`src/rtl/multicycle_sequencer_pkg.sv`:
```
`default_nettype none
// ============================================================================
// Module      : multicycle_sequencer_pkg
// Description : State encodings, instruction field codes and the Moore output
//               map shared by the multi-cycle sequencer and its datapath.
// Revision    : 1.0
// ============================================================================
package multicycle_sequencer_pkg;

    typedef enum logic [2:0] {
        S_IDLE   = 3'd0,
        S_FETCH  = 3'd1,
        S_DECODE = 3'd2,
        S_EXEC   = 3'd3,
        S_MEM    = 3'd4,
        S_WB     = 3'd5,
        S_PCUPD  = 3'd6,
        S_HALT   = 3'd7
    } seq_state_t;

    // ir[7:6]
    localparam logic [1:0] MODE_JUMP  = 2'b00;
    localparam logic [1:0] MODE_LOAD  = 2'b01;
    localparam logic [1:0] MODE_STORE = 2'b10;
    localparam logic [1:0] MODE_ARITH = 2'b11;

    // ir[5:4] for arithmetic instructions
    localparam logic [1:0] OP_NOP  = 2'b00;
    localparam logic [1:0] OP_ADD  = 2'b01;
    localparam logic [1:0] OP_SUB  = 2'b10;
    localparam logic [1:0] OP_NOP2 = 2'b11;

    typedef struct packed {
        logic imem_req;
        logic pc_write;
        logic pc_jump;
        logic register_write;
        logic memory_to_register;
        logic memory_write;
        logic alu_negation;
        logic val_b_imm_selection;
    } dp_strobes_t;

    // ctl is ir[7:4]: {mode, op}
    function automatic seq_state_t route_for(logic [3:0] ctl);
        seq_state_t v_next;
        case (ctl[3:2])
            MODE_JUMP:              v_next = S_PCUPD;
            MODE_LOAD, MODE_STORE:  v_next = S_MEM;
            default:                v_next = (ctl[1:0] == OP_ADD || ctl[1:0] == OP_SUB)
                                             ? S_EXEC : S_PCUPD;
        endcase
        return v_next;
    endfunction

    function automatic dp_strobes_t strobes_for(seq_state_t s, logic [3:0] ctl);
        dp_strobes_t v_out;
        v_out = '0;
        case (s)
            S_FETCH: v_out.imem_req = 1'b1;
            S_EXEC: begin
                v_out.register_write = 1'b1;
                v_out.alu_negation   = (ctl[1:0] == OP_SUB);
            end
            S_MEM: begin
                v_out.val_b_imm_selection = 1'b1;
                v_out.memory_write        = (ctl[3:2] == MODE_STORE);
            end
            S_WB: begin
                v_out.register_write      = 1'b1;
                v_out.memory_to_register  = 1'b1;
                v_out.val_b_imm_selection = 1'b1;
            end
            S_PCUPD: begin
                v_out.pc_jump  = (ctl[3:2] == MODE_JUMP);
                v_out.pc_write = (ctl[3:2] != MODE_JUMP);
            end
            default: v_out = '0;
        endcase
        return v_out;
    endfunction

endpackage
`default_nettype wire

```
`src/rtl/multicycle_sequencer_if.sv`:
```
`default_nettype none
// ============================================================================
// Module      : multicycle_sequencer_if
// Description : Instruction-fetch handshake plus datapath control bundle.
//               master = sequencer side, slave = memory/datapath side.
// Revision    : 1.0
// ============================================================================
interface multicycle_sequencer_if;
    logic       imem_req;
    logic       imem_ack;
    logic [7:0] imem_data;
    logic [7:0] ir;
    logic       pc_write;
    logic       pc_jump;
    logic       register_write;
    logic       memory_to_register;
    logic       memory_write;
    logic       alu_negation;
    logic       val_b_imm_selection;
    logic [2:0] state;
    logic [7:0] retired;
    logic       fault;

    modport master (
        output imem_req, ir, pc_write, pc_jump, register_write, memory_to_register,
               memory_write, alu_negation, val_b_imm_selection, state, retired, fault,
        input  imem_ack, imem_data
    );

    modport slave (
        input  imem_req, ir, pc_write, pc_jump, register_write, memory_to_register,
               memory_write, alu_negation, val_b_imm_selection, state, retired, fault,
        output imem_ack, imem_data
    );
endinterface
`default_nettype wire

```
`src/rtl/multicycle_sequencer_wait_counter.sv`:
```
`default_nettype none
// ============================================================================
// Module      : multicycle_sequencer_wait_counter
// Description : Loadable down-counter with clear and terminal-count flag,
//               shared by the fetch timeout and the load-latency wait.
// Revision    : 1.0
// ============================================================================
module multicycle_sequencer_wait_counter #(
    parameter int WIDTH = 8
) (
    input  wire logic             clk,
    input  wire logic             areset,
    input  wire logic             i_clear,
    input  wire logic             i_load,
    input  wire logic [WIDTH-1:0] i_load_value,
    input  wire logic             i_dec,
    output logic                  o_tc
);
    logic [WIDTH-1:0] r_count;

    // Saturates at zero so a lingering decrement cannot wrap to full scale.
    always_ff @(posedge clk) begin
        if (!areset) begin
            r_count <= '0;
        end else if (i_load) begin
            r_count <= i_load_value;
        end else if (i_clear) begin
            r_count <= '0;
        end else if (i_dec && (r_count != '0)) begin
            r_count <= r_count - 1'b1;
        end
    end

    assign o_tc = (r_count == '0);
endmodule
`default_nettype wire

```
`src/rtl/multicycle_sequencer.sv`:
```
`default_nettype none
// ============================================================================
// Module      : multicycle_sequencer
// Description : Multi-cycle control FSM: fetch over req/ack, then step the IR
//               through DECODE/EXEC/MEM/WB/PCUPD with registered Moore strobes.
// Config      : SEQ_SINGLE_STEP_EN adds a step input; one instruction per pulse.
// Revision    : 1.0
// ============================================================================
module multicycle_sequencer
    import multicycle_sequencer_pkg::*;
#(
    parameter int DMEM_LAT       = 1,
    parameter int FETCH_WAIT_MAX = 15
) (
    input  wire logic clk,
    input  wire logic areset,
`ifdef SEQ_SINGLE_STEP_EN
    input  wire logic step,
`endif
    multicycle_sequencer_if.master bus
);
    localparam int         c_cnt_w      = 8;
    localparam logic [7:0] c_fetch_load = 8'(FETCH_WAIT_MAX - 1);
    localparam logic [7:0] c_mem_load   = 8'(DMEM_LAT - 1);
    localparam bit         c_timeout_en = (FETCH_WAIT_MAX != 0);

`ifdef SEQ_SINGLE_STEP_EN
    localparam seq_state_t c_after_pcupd = S_IDLE;
    logic w_go;
    assign w_go = step;
`else
    localparam seq_state_t c_after_pcupd = S_FETCH;
    logic w_go;
    assign w_go = 1'b1;
`endif

    seq_state_t  r_state;
    logic [7:0]  r_ir;
    dp_strobes_t r_strobes;
    logic [7:0]  r_retired;
    logic        r_fault;

    seq_state_t  w_route;
    logic        w_is_load;
    logic        w_cnt_clear;
    logic        w_cnt_load;
    logic [7:0]  w_cnt_value;
    logic        w_cnt_dec;
    logic        w_cnt_tc;

    assign w_route   = route_for(r_ir[7:4]);
    assign w_is_load = (r_ir[7:6] == MODE_LOAD);

    // The counter is armed on the edge that enters FETCH or a load's MEM phase,
    // so its terminal count lines up with the last allowed cycle in that state.
    always_comb begin
        w_cnt_clear = 1'b0;
        w_cnt_load  = 1'b0;
        w_cnt_value = c_fetch_load;
        w_cnt_dec   = 1'b0;
        case (r_state)
            S_IDLE: begin
                w_cnt_load  = w_go;
                w_cnt_clear = !w_go;
            end
            S_PCUPD:  w_cnt_load = (c_after_pcupd == S_FETCH);
            S_FETCH:  w_cnt_dec  = !bus.imem_ack;
            S_DECODE: begin
                w_cnt_load  = w_is_load;
                w_cnt_value = c_mem_load;
            end
            S_MEM:    w_cnt_dec  = w_is_load;
            default:  w_cnt_clear = 1'b0;
        endcase
    end

    multicycle_sequencer_wait_counter #(
        .WIDTH(c_cnt_w)
    ) u_wait_counter (
        .clk          (clk),
        .areset       (areset),
        .i_clear      (w_cnt_clear),
        .i_load       (w_cnt_load),
        .i_load_value (w_cnt_value),
        .i_dec        (w_cnt_dec),
        .o_tc         (w_cnt_tc)
    );

    // Strobes are registered together with the state they belong to.
    always_ff @(posedge clk) begin
        if (!areset) begin
            r_state   <= S_IDLE;
            r_ir      <= '0;
            r_strobes <= '0;
            r_retired <= '0;
            r_fault   <= 1'b0;
        end else begin
            case (r_state)
                S_IDLE: begin
                    if (w_go) begin
                        r_state   <= S_FETCH;
                        r_strobes <= strobes_for(S_FETCH, r_ir[7:4]);
                    end
                end
                S_FETCH: begin
                    if (bus.imem_ack) begin
                        r_ir      <= bus.imem_data;
                        r_state   <= S_DECODE;
                        r_strobes <= strobes_for(S_DECODE, bus.imem_data[7:4]);
                    end else if (c_timeout_en && w_cnt_tc) begin
                        r_state   <= S_HALT;
                        r_fault   <= 1'b1;
                        r_strobes <= strobes_for(S_HALT, r_ir[7:4]);
                    end
                end
                S_DECODE: begin
                    r_state   <= w_route;
                    r_strobes <= strobes_for(w_route, r_ir[7:4]);
                end
                S_EXEC, S_WB: begin
                    r_state   <= S_PCUPD;
                    r_strobes <= strobes_for(S_PCUPD, r_ir[7:4]);
                end
                S_MEM: begin
                    if (!w_is_load) begin
                        r_state   <= S_PCUPD;
                        r_strobes <= strobes_for(S_PCUPD, r_ir[7:4]);
                    end else if (w_cnt_tc) begin
                        r_state   <= S_WB;
                        r_strobes <= strobes_for(S_WB, r_ir[7:4]);
                    end
                end
                S_PCUPD: begin
                    r_retired <= r_retired + 8'd1;
                    r_state   <= c_after_pcupd;
                    r_strobes <= strobes_for(c_after_pcupd, r_ir[7:4]);
                end
                S_HALT: begin
                    r_state   <= S_HALT;
                    r_strobes <= '0;
                end
                default: begin
                    r_state   <= S_IDLE;
                    r_strobes <= '0;
                end
            endcase
        end
    end

    assign bus.imem_req            = r_strobes.imem_req;
    assign bus.pc_write            = r_strobes.pc_write;
    assign bus.pc_jump             = r_strobes.pc_jump;
    assign bus.register_write      = r_strobes.register_write;
    assign bus.memory_to_register  = r_strobes.memory_to_register;
    assign bus.memory_write        = r_strobes.memory_write;
    assign bus.alu_negation        = r_strobes.alu_negation;
    assign bus.val_b_imm_selection = r_strobes.val_b_imm_selection;
    assign bus.ir                  = r_ir;
    assign bus.state               = r_state;
    assign bus.retired             = r_retired;
    assign bus.fault               = r_fault;
endmodule
`default_nettype wire

```
`src/flat_wrapper.sv`:
```
// flat-port wrapper written by rule: the top's interface ports become plain ports
module multicycle_sequencer_flat import multicycle_sequencer_pkg::*;
#(
    parameter int DMEM_LAT       = 1,
    parameter int FETCH_WAIT_MAX = 15
)
  (clk, areset, bus_imem_req, bus_ir, bus_pc_write, bus_pc_jump, bus_register_write, bus_memory_to_register, bus_memory_write, bus_alu_negation, bus_val_b_imm_selection, bus_state, bus_retired, bus_fault, bus_imem_ack, bus_imem_data);
  multicycle_sequencer_if bus_i ();
  input  wire logic clk;
  input  wire logic areset;
  output wire logic [$bits(bus_i.imem_req)-1:0] bus_imem_req;
  output wire logic [$bits(bus_i.ir)-1:0] bus_ir;
  output wire logic [$bits(bus_i.pc_write)-1:0] bus_pc_write;
  output wire logic [$bits(bus_i.pc_jump)-1:0] bus_pc_jump;
  output wire logic [$bits(bus_i.register_write)-1:0] bus_register_write;
  output wire logic [$bits(bus_i.memory_to_register)-1:0] bus_memory_to_register;
  output wire logic [$bits(bus_i.memory_write)-1:0] bus_memory_write;
  output wire logic [$bits(bus_i.alu_negation)-1:0] bus_alu_negation;
  output wire logic [$bits(bus_i.val_b_imm_selection)-1:0] bus_val_b_imm_selection;
  output wire logic [$bits(bus_i.state)-1:0] bus_state;
  output wire logic [$bits(bus_i.retired)-1:0] bus_retired;
  output wire logic [$bits(bus_i.fault)-1:0] bus_fault;
  input wire logic [$bits(bus_i.imem_ack)-1:0] bus_imem_ack;
  input wire logic [$bits(bus_i.imem_data)-1:0] bus_imem_data;
  assign bus_imem_req = bus_i.imem_req;
  assign bus_ir = bus_i.ir;
  assign bus_pc_write = bus_i.pc_write;
  assign bus_pc_jump = bus_i.pc_jump;
  assign bus_register_write = bus_i.register_write;
  assign bus_memory_to_register = bus_i.memory_to_register;
  assign bus_memory_write = bus_i.memory_write;
  assign bus_alu_negation = bus_i.alu_negation;
  assign bus_val_b_imm_selection = bus_i.val_b_imm_selection;
  assign bus_state = bus_i.state;
  assign bus_retired = bus_i.retired;
  assign bus_fault = bus_i.fault;
  assign bus_i.imem_ack = bus_imem_ack;
  assign bus_i.imem_data = bus_imem_data;
  multicycle_sequencer #(.DMEM_LAT(DMEM_LAT), .FETCH_WAIT_MAX(FETCH_WAIT_MAX)) u_core (.clk(clk), .areset(areset), .bus(bus_i));
endmodule
```
`config.mk`:
```
export PLATFORM = ihp-sg13g2
export DESIGN_NAME = multicycle_sequencer_flat
export DESIGN_NICKNAME = d
export VERILOG_FILES = /design/src/rtl/multicycle_sequencer_pkg.sv /design/src/rtl/multicycle_sequencer_if.sv /design/src/rtl/multicycle_sequencer_wait_counter.sv /design/src/rtl/multicycle_sequencer.sv /design/src/flat_wrapper.sv
export SDC_FILE = /design/constraint.sdc
export NUM_CORES = 1
export LEC_CHECK = 0
export ABC_AREA = 1
export BUFFER_PORTS_ARGS = -buffer_cell sg13g2_buf_2
export CAP_MARGIN = 10
export CORE_MARGIN = 18
export CORE_UTILIZATION = 49
export CTS_CLUSTER_DIAMETER = 30
export DETAILED_ROUTE_END_ITERATION = 10
export HOLD_SLACK_MARGIN = 0.1
export PLACE_DENSITY = 0.82
export SLEW_MARGIN = 0
export SYNTH_ARGS = -nofsm -noshare
export SYNTH_HDL_FRONTEND = slang
export SYNTH_SLANG_ARGS = --single-unit
```
`constraint.sdc`:
```
create_clock -name clk -period 1.2 [get_ports clk]
set_clock_uncertainty 0.2 [all_clocks]
set_input_delay 0.06 -clock clk [delete_from_list [all_inputs] [get_ports clk]]
set_output_delay 0.06 -clock clk [all_outputs]
set_load 0.03 [all_outputs]
```
==> results of run 1 <==
[worst max path at each step]
| stage | start | end | slack, ns | depth (start not counted) |
|---|---|---|---|---|
| floorplan | u_core.bus.state[0]$_SDFFE_PN0P_ | u_core.bus.retired[7]$_SDFFE_PN0P_ | -0.12 | 9 |
| global placement | u_core.bus.state[1]$_SDFFE_PN0P_ | u_core.bus.memory_to_register$_SDFFE_PN0P_ | -0.08 | 10 |
| detailed placement | u_core.bus.state[1]$_SDFFE_PN0P_ | u_core.bus.val_b_imm_selection$_SDFFE_PN0P_ | -0.10 | 9 |
| CTS | u_core.bus.state[0]$_SDFFE_PN0P_ | u_core.bus.retired[7]$_SDFFE_PN0P_ | -0.07 | 9 |
| global route | u_core.u_wait_counter.r_count[0]$_SDFFE_PN0P_ | u_core.u_wait_counter.r_count[4]$_SDFFE_PN0P_ | -0.33 | 9 |
| finish | u_core.u_wait_counter.r_count[0]$_SDFFE_PN0P_ | u_core.bus.val_b_imm_selection$_SDFFE_PN0P_ | -0.25 | 9 |
[worst reg2reg max path: stages, from the launching register on]
cell and delay [ns]:
dfrbpq_2 0.19, nor2_2 0.07, nand3_1 0.14, nor3_2 0.12, nand3_1 0.14, nand2_2 0.10, buf_2 0.10, buf_8 0.08
o21ai_1 0.08, a21oi_1 0.10
[cells by family after synthesis]
| family | after synthesis | synth area share, % |
|---|---|---|
| compound gates | 46 | 12.8 |
| xor+xnor | 5 | 2.22 |
| buf+inv | 33 | 6.39 |
| flops | 36 | 54.0 |
| other cells | 1 | 0.222 |
| simple gates | 94 | 24.4 |
[sequential cells by signal, summed over array words and instances (netlist names)]
| signal | count |
|---|---|
| u_core.bus.alu_negation | 1 |
| u_core.bus.fault | 1 |
| u_core.bus.imem_req | 1 |
| u_core.bus.ir | 8 |
| u_core.bus.memory_to_register | 1 |
| u_core.bus.memory_write | 1 |
| u_core.bus.pc_jump | 1 |
| u_core.bus.pc_write | 1 |
| u_core.bus.register_write | 1 |
| u_core.bus.retired | 8 |
| u_core.bus.state | 3 |
| u_core.bus.val_b_imm_selection | 1 |
| u_core.u_wait_counter.r_count | 8 |
[layer usage]
metal | GRT usage (%) | share of wire [%] | vias to the layer above
Metal2 | 23.7 | 53 | 970
Metal1 | - | - | 1050
Metal5 | 0 | 0.19 | -
Metal4 | 1.21 | 12 | 2
Metal3 | 10.5 | 35 | 149
[power breakdown]
group	internal, mW	switching, mW
sequential	1.93	0.107
clock	0.313	0.312
combinational	0.774	1.03
[layout make-up]
class	count	area [um2]	share of cell area, %
flip-flops and latches	36	1770	34.1
multi-input cells	145	1480	28.6
clock inverters	4	21.8	0.419
tie cells	36	261	5.03
repair buffers	132	1330	25.6
clock buffers	12	152	2.94
inverters	28	172	3.32
[cells in the final DEF, fill, tap and decap left out]
cell type	instances
buf_1	64
buf_2	45
tiehi	36
dfrbpq_1	31
inv_1	25
nand2_1	19
a21oi_1	19
dlygate4sd3_1	18
o21ai_1	17
nand2_2	13
nand3_1	12
buf_4	12
nor2_2	11
nor3_2	10
a21oi_2	10
nor3_1	9
nor2_1	8
inv_2	5
dfrbpq_2	5
nand2b_1	4
nor2b_1	4
xnor2_1	4
buf_8	4
inv_4	2
nor4_2	1
or2_2	1
nor2b_2	1
xor2_1	1
nand4_1	1
buf_16	1
[through the flow]
step / power (mW) / instances / setup WS [ns] / instance area (um2)
2_1_floorplan: 2.83 / 250 / -0.120 / 3530
3_3_place_gp: 3.35 / 340 / -0.0787 / 4260
3_5_place_dp: 3.39 / 340 / -0.105 / 4260
4_1_cts: 4.16 / 383 / -0.0721 / 4840
5_1_grt: 4.70 / 393 / -0.335 / 5190
6_report: 4.47 / 393 / -0.250 / 5190
[timing repair]
action	in CTS	in global routing
cloned	0	0
endpoints found under the hold margin	28	5
setup buffers	11	11
hold buffers	16	2
gates resized for setup	13	48
pin swaps	5	15
endpoints found under the setup margin	20	33
==> impl_metrics.toml, run 1 <==
[sta]
fin_setup_tns_ns = -4.07
period_share_pct = 121
fin_ws_ns = -0.250
rsz0062_at_grt = "true"
hold_ws_ns = 0.107
hold_viol = 0
min_period_ns = 1.45
drv_slew = 0
setup_violations = 23
drv_fanout = 0
tightest_slew_ns = 0.208
relSlewSlack_pct = 91.7
fmax_ghz = 0.690

[clocking]
clock_latency_ns = 0.23
cts_made_buffers = 9
ctsLongestPathBuffers = 2
cts_tree = "built"
h-tree-depth = 3
path_clk_slew_ns = 0.05
ctsRootBufferMaster = "buf_4"
clock-sinks = 36

[floorplanning]
taps = 0
initial_core_util_pct = 50.7
row_count = 21
fp.dieH_um = 118
core_area_um2 = 6440
num_io_pins = 39
die-area_um2 = 13800
die_x_um = 118

[worst_setup_path]
r2r_cells = 9
path_common_cell = "nand3_1"
path_class = "flip-flop to flip-flop"
r2r_slack_ns = -0.25
cp_slowest_cell = "dfrbpq_2"
crit_buf_inv = 2
r2r_start = "u_core.u_wait_counter.r_count[0]$_SDFFE_PN0P_"
critPathCaptureType = "flip-flop"
crit_required_ns = 1.10
critPathLaunchType = "flip-flop"
slowest_delay_ns = 0.19
cp.arrival_ns = 1.35
r2r-end = "u_core.bus.val_b_imm_selection$_SDFFE_PN0P_"
path_cells = "nor2_2, nand3_1, nor3_2, nand3_1, nand2_2, buf_2, buf_8, o21ai_1, a21oi_1"
cpLargestDelayFamily = "simple AND/OR/NAND/NOR gates"
worstPathMaxFanout = 6

[layout]
syn_to_final_growth_pct = 58.9
layout.nets = 399
num_antenna_cells = 0
drive_gt1_share_pct = 30.8
nFillCells = 234
fin_util_pct = 80.6

[grt]
grt_pass1_vias = 2014
antenna_found_initial = 0
grt_max_degree = 9
grt_overflow = 0
grt_pass1_wl_um = 12800
grt_use_total_pct = 8.38

[worst_hold_path]
min_from = "u_core.bus.imem_req$_SDFFE_PN0P_"
min_to = "u_core.bus.imem_req$_SDFFE_PN0P_"
holdCritPathClass = "flip-flop to flip-flop"
worstHoldPathCells = 2

[placed_design]
io_buffers = 38
gp_congestion = 0.484
hpwlAfterDp_um = 5140

[yosys]
synth_area_leader_cell = "dfrbpq_1"
syn_area_per_cell_um2 = 15.2
netlist_area_um2 = 3270
ys_seq_area_share_pct = 54.0
synth.cells.most_frequent = "36 x dfrbpq_1, 30 x nand2_1, 29 x a21oi_1"
synth.most_common_cell = "dfrbpq_1"
synth.distinct_cells = 22
synth_area_leaders = "dfrbpq_1 54%, a21oi_1 8.1%, nand2_1 6.7%, nor3_1 5.0%, o21ai_1 4.7%"
synth_top_area_share_pct = 54.0
synthesis.instances = 215
yosysWarnings = 1
synth_ff_type = "dfrbpq_1"
synth-seq-cells = 36

[power_and_ir_drop]
peakVddDrop_v = 0.00921
leakagePower_nw = 123
power_density_nw_per_um2 = 860

[route]
route.metal3.wl_um = 3220
wire_per_inst_um = 23.3
drc = 0
drtAntennaViolNets = 0
vias = 2171
viasPerCell = 5.52
drt_pre_antenna_iters = 4
drt-total-wl_um = 9150
drt-initial-drc-count = 200
wl_metal4_um = 1070
metal2_length_um = 4840

[outcome]
status = "finished, violations left"
violations = "setup timing"

[job]
max_cap_viol_count = 0
Power figures use the tool's default switching activity.
==> run 2: changes to the inputs <==
Settings changed: PLACE_DENSITY 0.82 to 0.83.
==> impl_metrics.toml, run 2 (synthesized netlist as in run 1, its figures left out) <==
[layout]
num_antenna_cells = 0
syn_to_final_growth_pct = 49.9
layout.nets = 386
drive_gt1_share_pct = 25.5
final_cell_mix = "58 x buf_1, 46 x buf_2, 36 x tiehi"
seq_area_um2 = 1770
layout_commonest_cell = "buf_1"
nFillCells = 287
multi_input_area_um2 = 1390

[worst_setup_path]
cp_slowest_cell = "dfrbpq_2"
crit_required_ns = 1.11
path_cells = "nor2_2, nand3_1, nor3_2, nand3_1, nand2_2, inv_2, buf_2, nand2_1, a21oi_1"
slowest_delay_ns = 0.19
r2r_start = "u_core.u_wait_counter.r_count[0]$_SDFFE_PN0P_"
critPathLaunchType = "flip-flop"
cp.arrival_ns = 1.29
path_class = "flip-flop to flip-flop"
path_common_cell = "nand3_1"
r2r-end = "u_core.bus.pc_jump$_SDFFE_PN0P_"
r2r_cells = 9
critPathCaptureType = "flip-flop"
worstPathMaxFanout = 5
r2r_slack_ns = -0.18

[power_and_ir_drop]
p_clk_share_pct = 14.7
p_int_mw = 2.92
power_density_nw_per_um2 = 861
p_sw_share_pct = 30.8
p_comb_share_pct = 37.1
switching_power_mw = 1.30
leakagePower_nw = 128
seq_power_share_pct = 48.2
peakVddDrop_v = 0.00919

[sta]
fin_ws_ns = -0.182
period_share_pct = 115
tightest_slew_ns = 0.190
hold_viol = 0
drv_slew = 0
rsz0062_at_grt = "true"
relSlewSlack_pct = 92.4
drv_fanout = 0
fmax_ghz = 0.724
min_period_ns = 1.38
hold_ws_ns = 0.105
fin_setup_tns_ns = -3.55
setup_violations = 24

[clocking]
path_clk_slew_ns = 0.04
cts_made_buffers = 9
cts_tree = "built"
h-tree-depth = 3
clock-sinks = 36
ctsRootBufferMaster = "buf_4"
ctsLongestPathBuffers = 2
clock_latency_ns = 0.23

[route]
drt-initial-drc-count = 173
route.metal3.wl_um = 2880
drc = 0
vias = 1962
viasPerCell = 5.16
metal2_length_um = 4260
drt-total-wl_um = 7670
drt_pre_antenna_iters = 4
wire_per_inst_um = 20.2
drtAntennaViolNets = 0
wl_metal4_um = 535

[worst_hold_path]
min_to = "u_core.bus.alu_negation$_SDFFE_PN0P_"
holdCritPathClass = "flip-flop to flip-flop"
worstHoldPathCells = 2
min_from = "u_core.bus.alu_negation$_SDFFE_PN0P_"

[grt]
antenna_found_initial = 0
grt_use_total_pct = 8.07
grt_max_degree = 9
grt_pass1_wl_um = 12100
grt_overflow = 0
grt_pass1_vias = 1976

[floorplanning]
die-area_um2 = 13800
core_area_um2 = 6440
die_x_um = 118
num_io_pins = 39
initial_core_util_pct = 50.7
taps = 0
fp.dieH_um = 118
row_count = 21

[outcome]
status = "finished, violations left"
violations = "setup timing"

[job]
max_cap_viol_count = 0

[placed_design]
io_buffers = 38
hpwlAfterDp_um = 5400
gp_congestion = 0.487
[run 2: cell types whose count changed in the layout (fill, tap and decap cells not counted), moves of 6 or more]
cell / change
a21oi_2: -6
nor2_1: +6
a21oi_1: +6
nor2_2: -6
buf_1: -6
[run 2: metal layers]
layer / GRT usage, % / part of all wire [%] / up-vias
Metal5: 0 / 0 / -
Metal4: 0 / 7.0 / 0
Metal3: 10.8 / 37 / 76
Metal2: 23.2 / 56 / 865
Metal1: - / - / 1021
[run 2: how the worst max path moves through the flow]
stage / startpoint / to / slack, ns / cells after the start
after global placement: u_core.bus.state[1]$_SDFFE_PN0P_ / u_core.bus.memory_to_register$_SDFFE_PN0P_ / -0.09 / 10
after CTS: u_core.u_wait_counter.r_count[0]$_SDFFE_PN0P_ / u_core.bus.val_b_imm_selection$_SDFFE_PN0P_ / -0.13 / 8
after global routing: u_core.bus.state[1]$_SDFFE_PN0P_ / u_core.bus.memory_to_register$_SDFFE_PN0P_ / -0.26 / 10
after detailed placement: u_core.bus.state[1]$_SDFFE_PN0P_ / u_core.bus.val_b_imm_selection$_SDFFE_PN0P_ / -0.15 / 9
after floorplan: u_core.bus.state[0]$_SDFFE_PN0P_ / u_core.bus.retired[7]$_SDFFE_PN0P_ / -0.12 / 9
final: u_core.u_wait_counter.r_count[0]$_SDFFE_PN0P_ / u_core.bus.pc_jump$_SDFFE_PN0P_ / -0.18 / 9
[run 2: worst max-delay path, delay by kind of cell (launching register included)]
kind / cells / cell delay, ns
simple gates: 6 / 0.64
flops: 1 / 0.19
buf+inv: 2 / 0.18
compound gates: 1 / 0.06
[run 2: repair_timing]
item	4_1_cts	5_1_grt
setup buffers	13	5
endpoints found under the setup margin	22	31
hold endpoints to repair	20	0
pin swaps	12	13
gates cloned	0	0
resized for setup	17	18
hold buffers	13	0
[run 2: power groups by stage]
stage | logic (mW) | clock network, mW | registers [mW]
2_1_floorplan | 0.648 | 0 | 2.18
3_3_place_gp | 1.31 | 0 | 2.03
3_5_place_dp | 1.33 | 0 | 2.05
4_1_cts | 1.53 | 0.630 | 2.03
5_1_grt | 1.72 | 0.676 | 2.05
6_report | 1.56 | 0.619 | 2.03
[run 2: cell type report]
type                    instances  share of cell area [%]
flip-flops and latches         36                    36.2
multi-input cells             145                    28.4
clock buffers                  12                    3.11
tie cells                      36                    5.33
clock inverters                 4                   0.444
repair buffers                119                    23.2
inverters                      28                    3.26
[run 2: through the flow]
step / util, % / std cells / power, mW / instance area (um2) / setup slack [ns]
after detailed placement: 66.2 / 340 / 3.38 / 4260 / -0.149
after CTS: 75.0 / 380 / 4.18 / 4830 / -0.129
after floorplan: - / 250 / 2.83 / 3530 / -0.120
final: 76.1 / 380 / 4.22 / 4900 / -0.182
after global routing: 76.1 / 380 / 4.44 / 4900 / -0.263
after global placement: 66.2 / 340 / 3.34 / 4260 / -0.0901
==> run 3: changes to the inputs <==
Settings changed: PLACE_DENSITY 0.83 to 0.76.
==> impl_metrics.toml, run 3 (synthesized netlist as in run 1, its figures left out) <==
[sta]
rsz0062_at_grt = "true"
fmax_ghz = 0.731
setup_violations = 23
min_period_ns = 1.37
drv_slew = 0
tightest_slew_ns = 0.209
fin_setup_tns_ns = -2.58
period_share_pct = 114
drv_fanout = 0
hold_viol = 0
relSlewSlack_pct = 91.7
fin_ws_ns = -0.169

[route]
drt-initial-drc-count = 175
drt-total-wl_um = 7670
drtAntennaViolNets = 0
viasPerCell = 5.12
drt_pre_antenna_iters = 4
vias = 1946
drc = 0
wire_per_inst_um = 20.2

[worst_setup_path]
r2r_slack_ns = -0.17
cp.arrival_ns = 1.27
worstPathMaxFanout = 5
r2r_cells = 9
r2r-end = "u_core.bus.state[2]$_SDFFE_PN0P_"
crit_required_ns = 1.10
critPathLaunchType = "flip-flop"
path_class = "flip-flop to flip-flop"
r2r_start = "u_core.u_wait_counter.r_count[1]$_SDFFE_PN0P_"
critPathCaptureType = "flip-flop"

[clocking]
path_clk_slew_ns = 0.04
h-tree-depth = 3
clock_latency_ns = 0.23
clock-sinks = 36
ctsLongestPathBuffers = 2
cts_tree = "built"
cts_made_buffers = 9
ctsRootBufferMaster = "buf_4"

[outcome]
violations = "setup timing"
status = "finished, violations left"

[layout]
layout.nets = 387
layout_commonest_cell = "buf_1"
stdcell_area_um2 = 5060
nFillCells = 271
instances_no_fill = 380
fin_util_pct = 78.6
drive_gt1_share_pct = 32.4
final_cell_mix = "53 x buf_1, 47 x buf_2, 36 x tiehi"
syn_to_final_growth_pct = 55.0
num_antenna_cells = 0

[grt]
grt_pass1_vias = 1940
grt_pass1_wl_um = 11400
antenna_found_initial = 0
grt_use_total_pct = 7.61
grt_max_degree = 9
grt_overflow = 0

[job]
max_cap_viol_count = 0

[worst_hold_path]
worstHoldPathCells = 2
holdCritPathClass = "flip-flop to flip-flop"
min_from = "u_core.bus.ir[3]$_SDFFE_PN0P_"
min_to = "u_core.bus.ir[3]$_SDFFE_PN0P_"

[placed_design]
dp_slack_ns = -0.153
placedCellCount = 340
gp_congestion = 0.485
io_buffers = 38
place_area_um2 = 4260
hpwlAfterDp_um = 5000

[floorplanning]
die_x_um = 118
fp.dieH_um = 118
num_io_pins = 39
row_count = 21
die-area_um2 = 13800
core_area_um2 = 6440
initial_core_util_pct = 50.7
taps = 0

[power_and_ir_drop]
leakagePower_nw = 124
peakVddDrop_v = 0.0165
power_density_nw_per_um2 = 865
[run 3: changes by cell type in the layout (fill, tap and decap cells not counted), moves of 3 or more]
cell / change
a21oi_1: -8
a21oi_2: +8
buf_1: -5
inv_4: +3
nand2_1: -7
nand2_2: +7
nor2_1: -5
nor2_2: +5
[run 3: what timing repair did]
action                                  CTS  global route
hold endpoints to repair                 17             0
setup buffers                             3             8
pin swaps                                 7            14
endpoints found under the setup margin   22            32
resized for setup                        16            44
hold buffers                             15             0
[run 3: final cells by class]
cell class	count	area, um2	share of cell area [%]
sequential	36	1770	35.0
multi-input combinational	145	1490	29.5
timing repair buffer	120	1200	23.6
tie	36	261	5.16
inverter	28	172	3.40
clock buffer	11	145	2.87
clock inverter	4	21.8	0.430
[run 3: how the worst max path moves through the flow]
stage,endpoint,from,depth (start not counted)
final,u_core.bus.state[2]$_SDFFE_PN0P_,u_core.u_wait_counter.r_count[1]$_SDFFE_PN0P_,9
after global routing,u_core.bus.state[2]$_SDFFE_PN0P_,u_core.u_wait_counter.r_count[2]$_SDFFE_PN0P_,9
after CTS,u_core.u_wait_counter.r_count[6]$_SDFFE_PN0P_,u_core.u_wait_counter.r_count[0]$_SDFFE_PN0P_,8
after detailed placement,u_core.u_wait_counter.r_count[4]$_SDFFE_PN0P_,u_core.bus.state[0]$_SDFFE_PN0P_,10
after global placement,u_core.u_wait_counter.r_count[4]$_SDFFE_PN0P_,u_core.bus.state[1]$_SDFFE_PN0P_,10
after floorplan,u_core.bus.retired[7]$_SDFFE_PN0P_,u_core.bus.state[0]$_SDFFE_PN0P_,9
[run 3: through the flow]
step	power (mW)	hold WS (ns)
floorplan	2.83	-0.0545
global placement	3.34	0.0585
detailed placement	3.36	0.0735
CTS	4.15	0.101
global route	4.62	0.117
finish	4.38	0.100
[run 3: critical path, cell delays in order (launching register included)]
cell	delay (ns)
dfrbpq_2	0.20
nor2_2	0.06
nand3_1	0.13
nor3_2	0.11
nand3_1	0.13
nand2_2	0.11
buf_2	0.11
buf_8	0.07
nor2_2	0.03
nor3_2	0.09
[run 3: report_power, final]
| group | total (mW) | switching (mW) | internal, mW |
|---|---|---|---|
| clock | 0.596 | 0.293 | 0.303 |
| combinational | 1.75 | 0.966 | 0.783 |
| sequential | 2.04 | 0.104 | 1.93 |
[run 3: layer usage]
metal   global-route usage [%]  wire length, um  vias up
Metal5                       0               19        -
Metal4                       0              382        2
Metal3                    10.9             2970       74
Metal2                    20.9             4300      843
Metal1                       -                -     1027
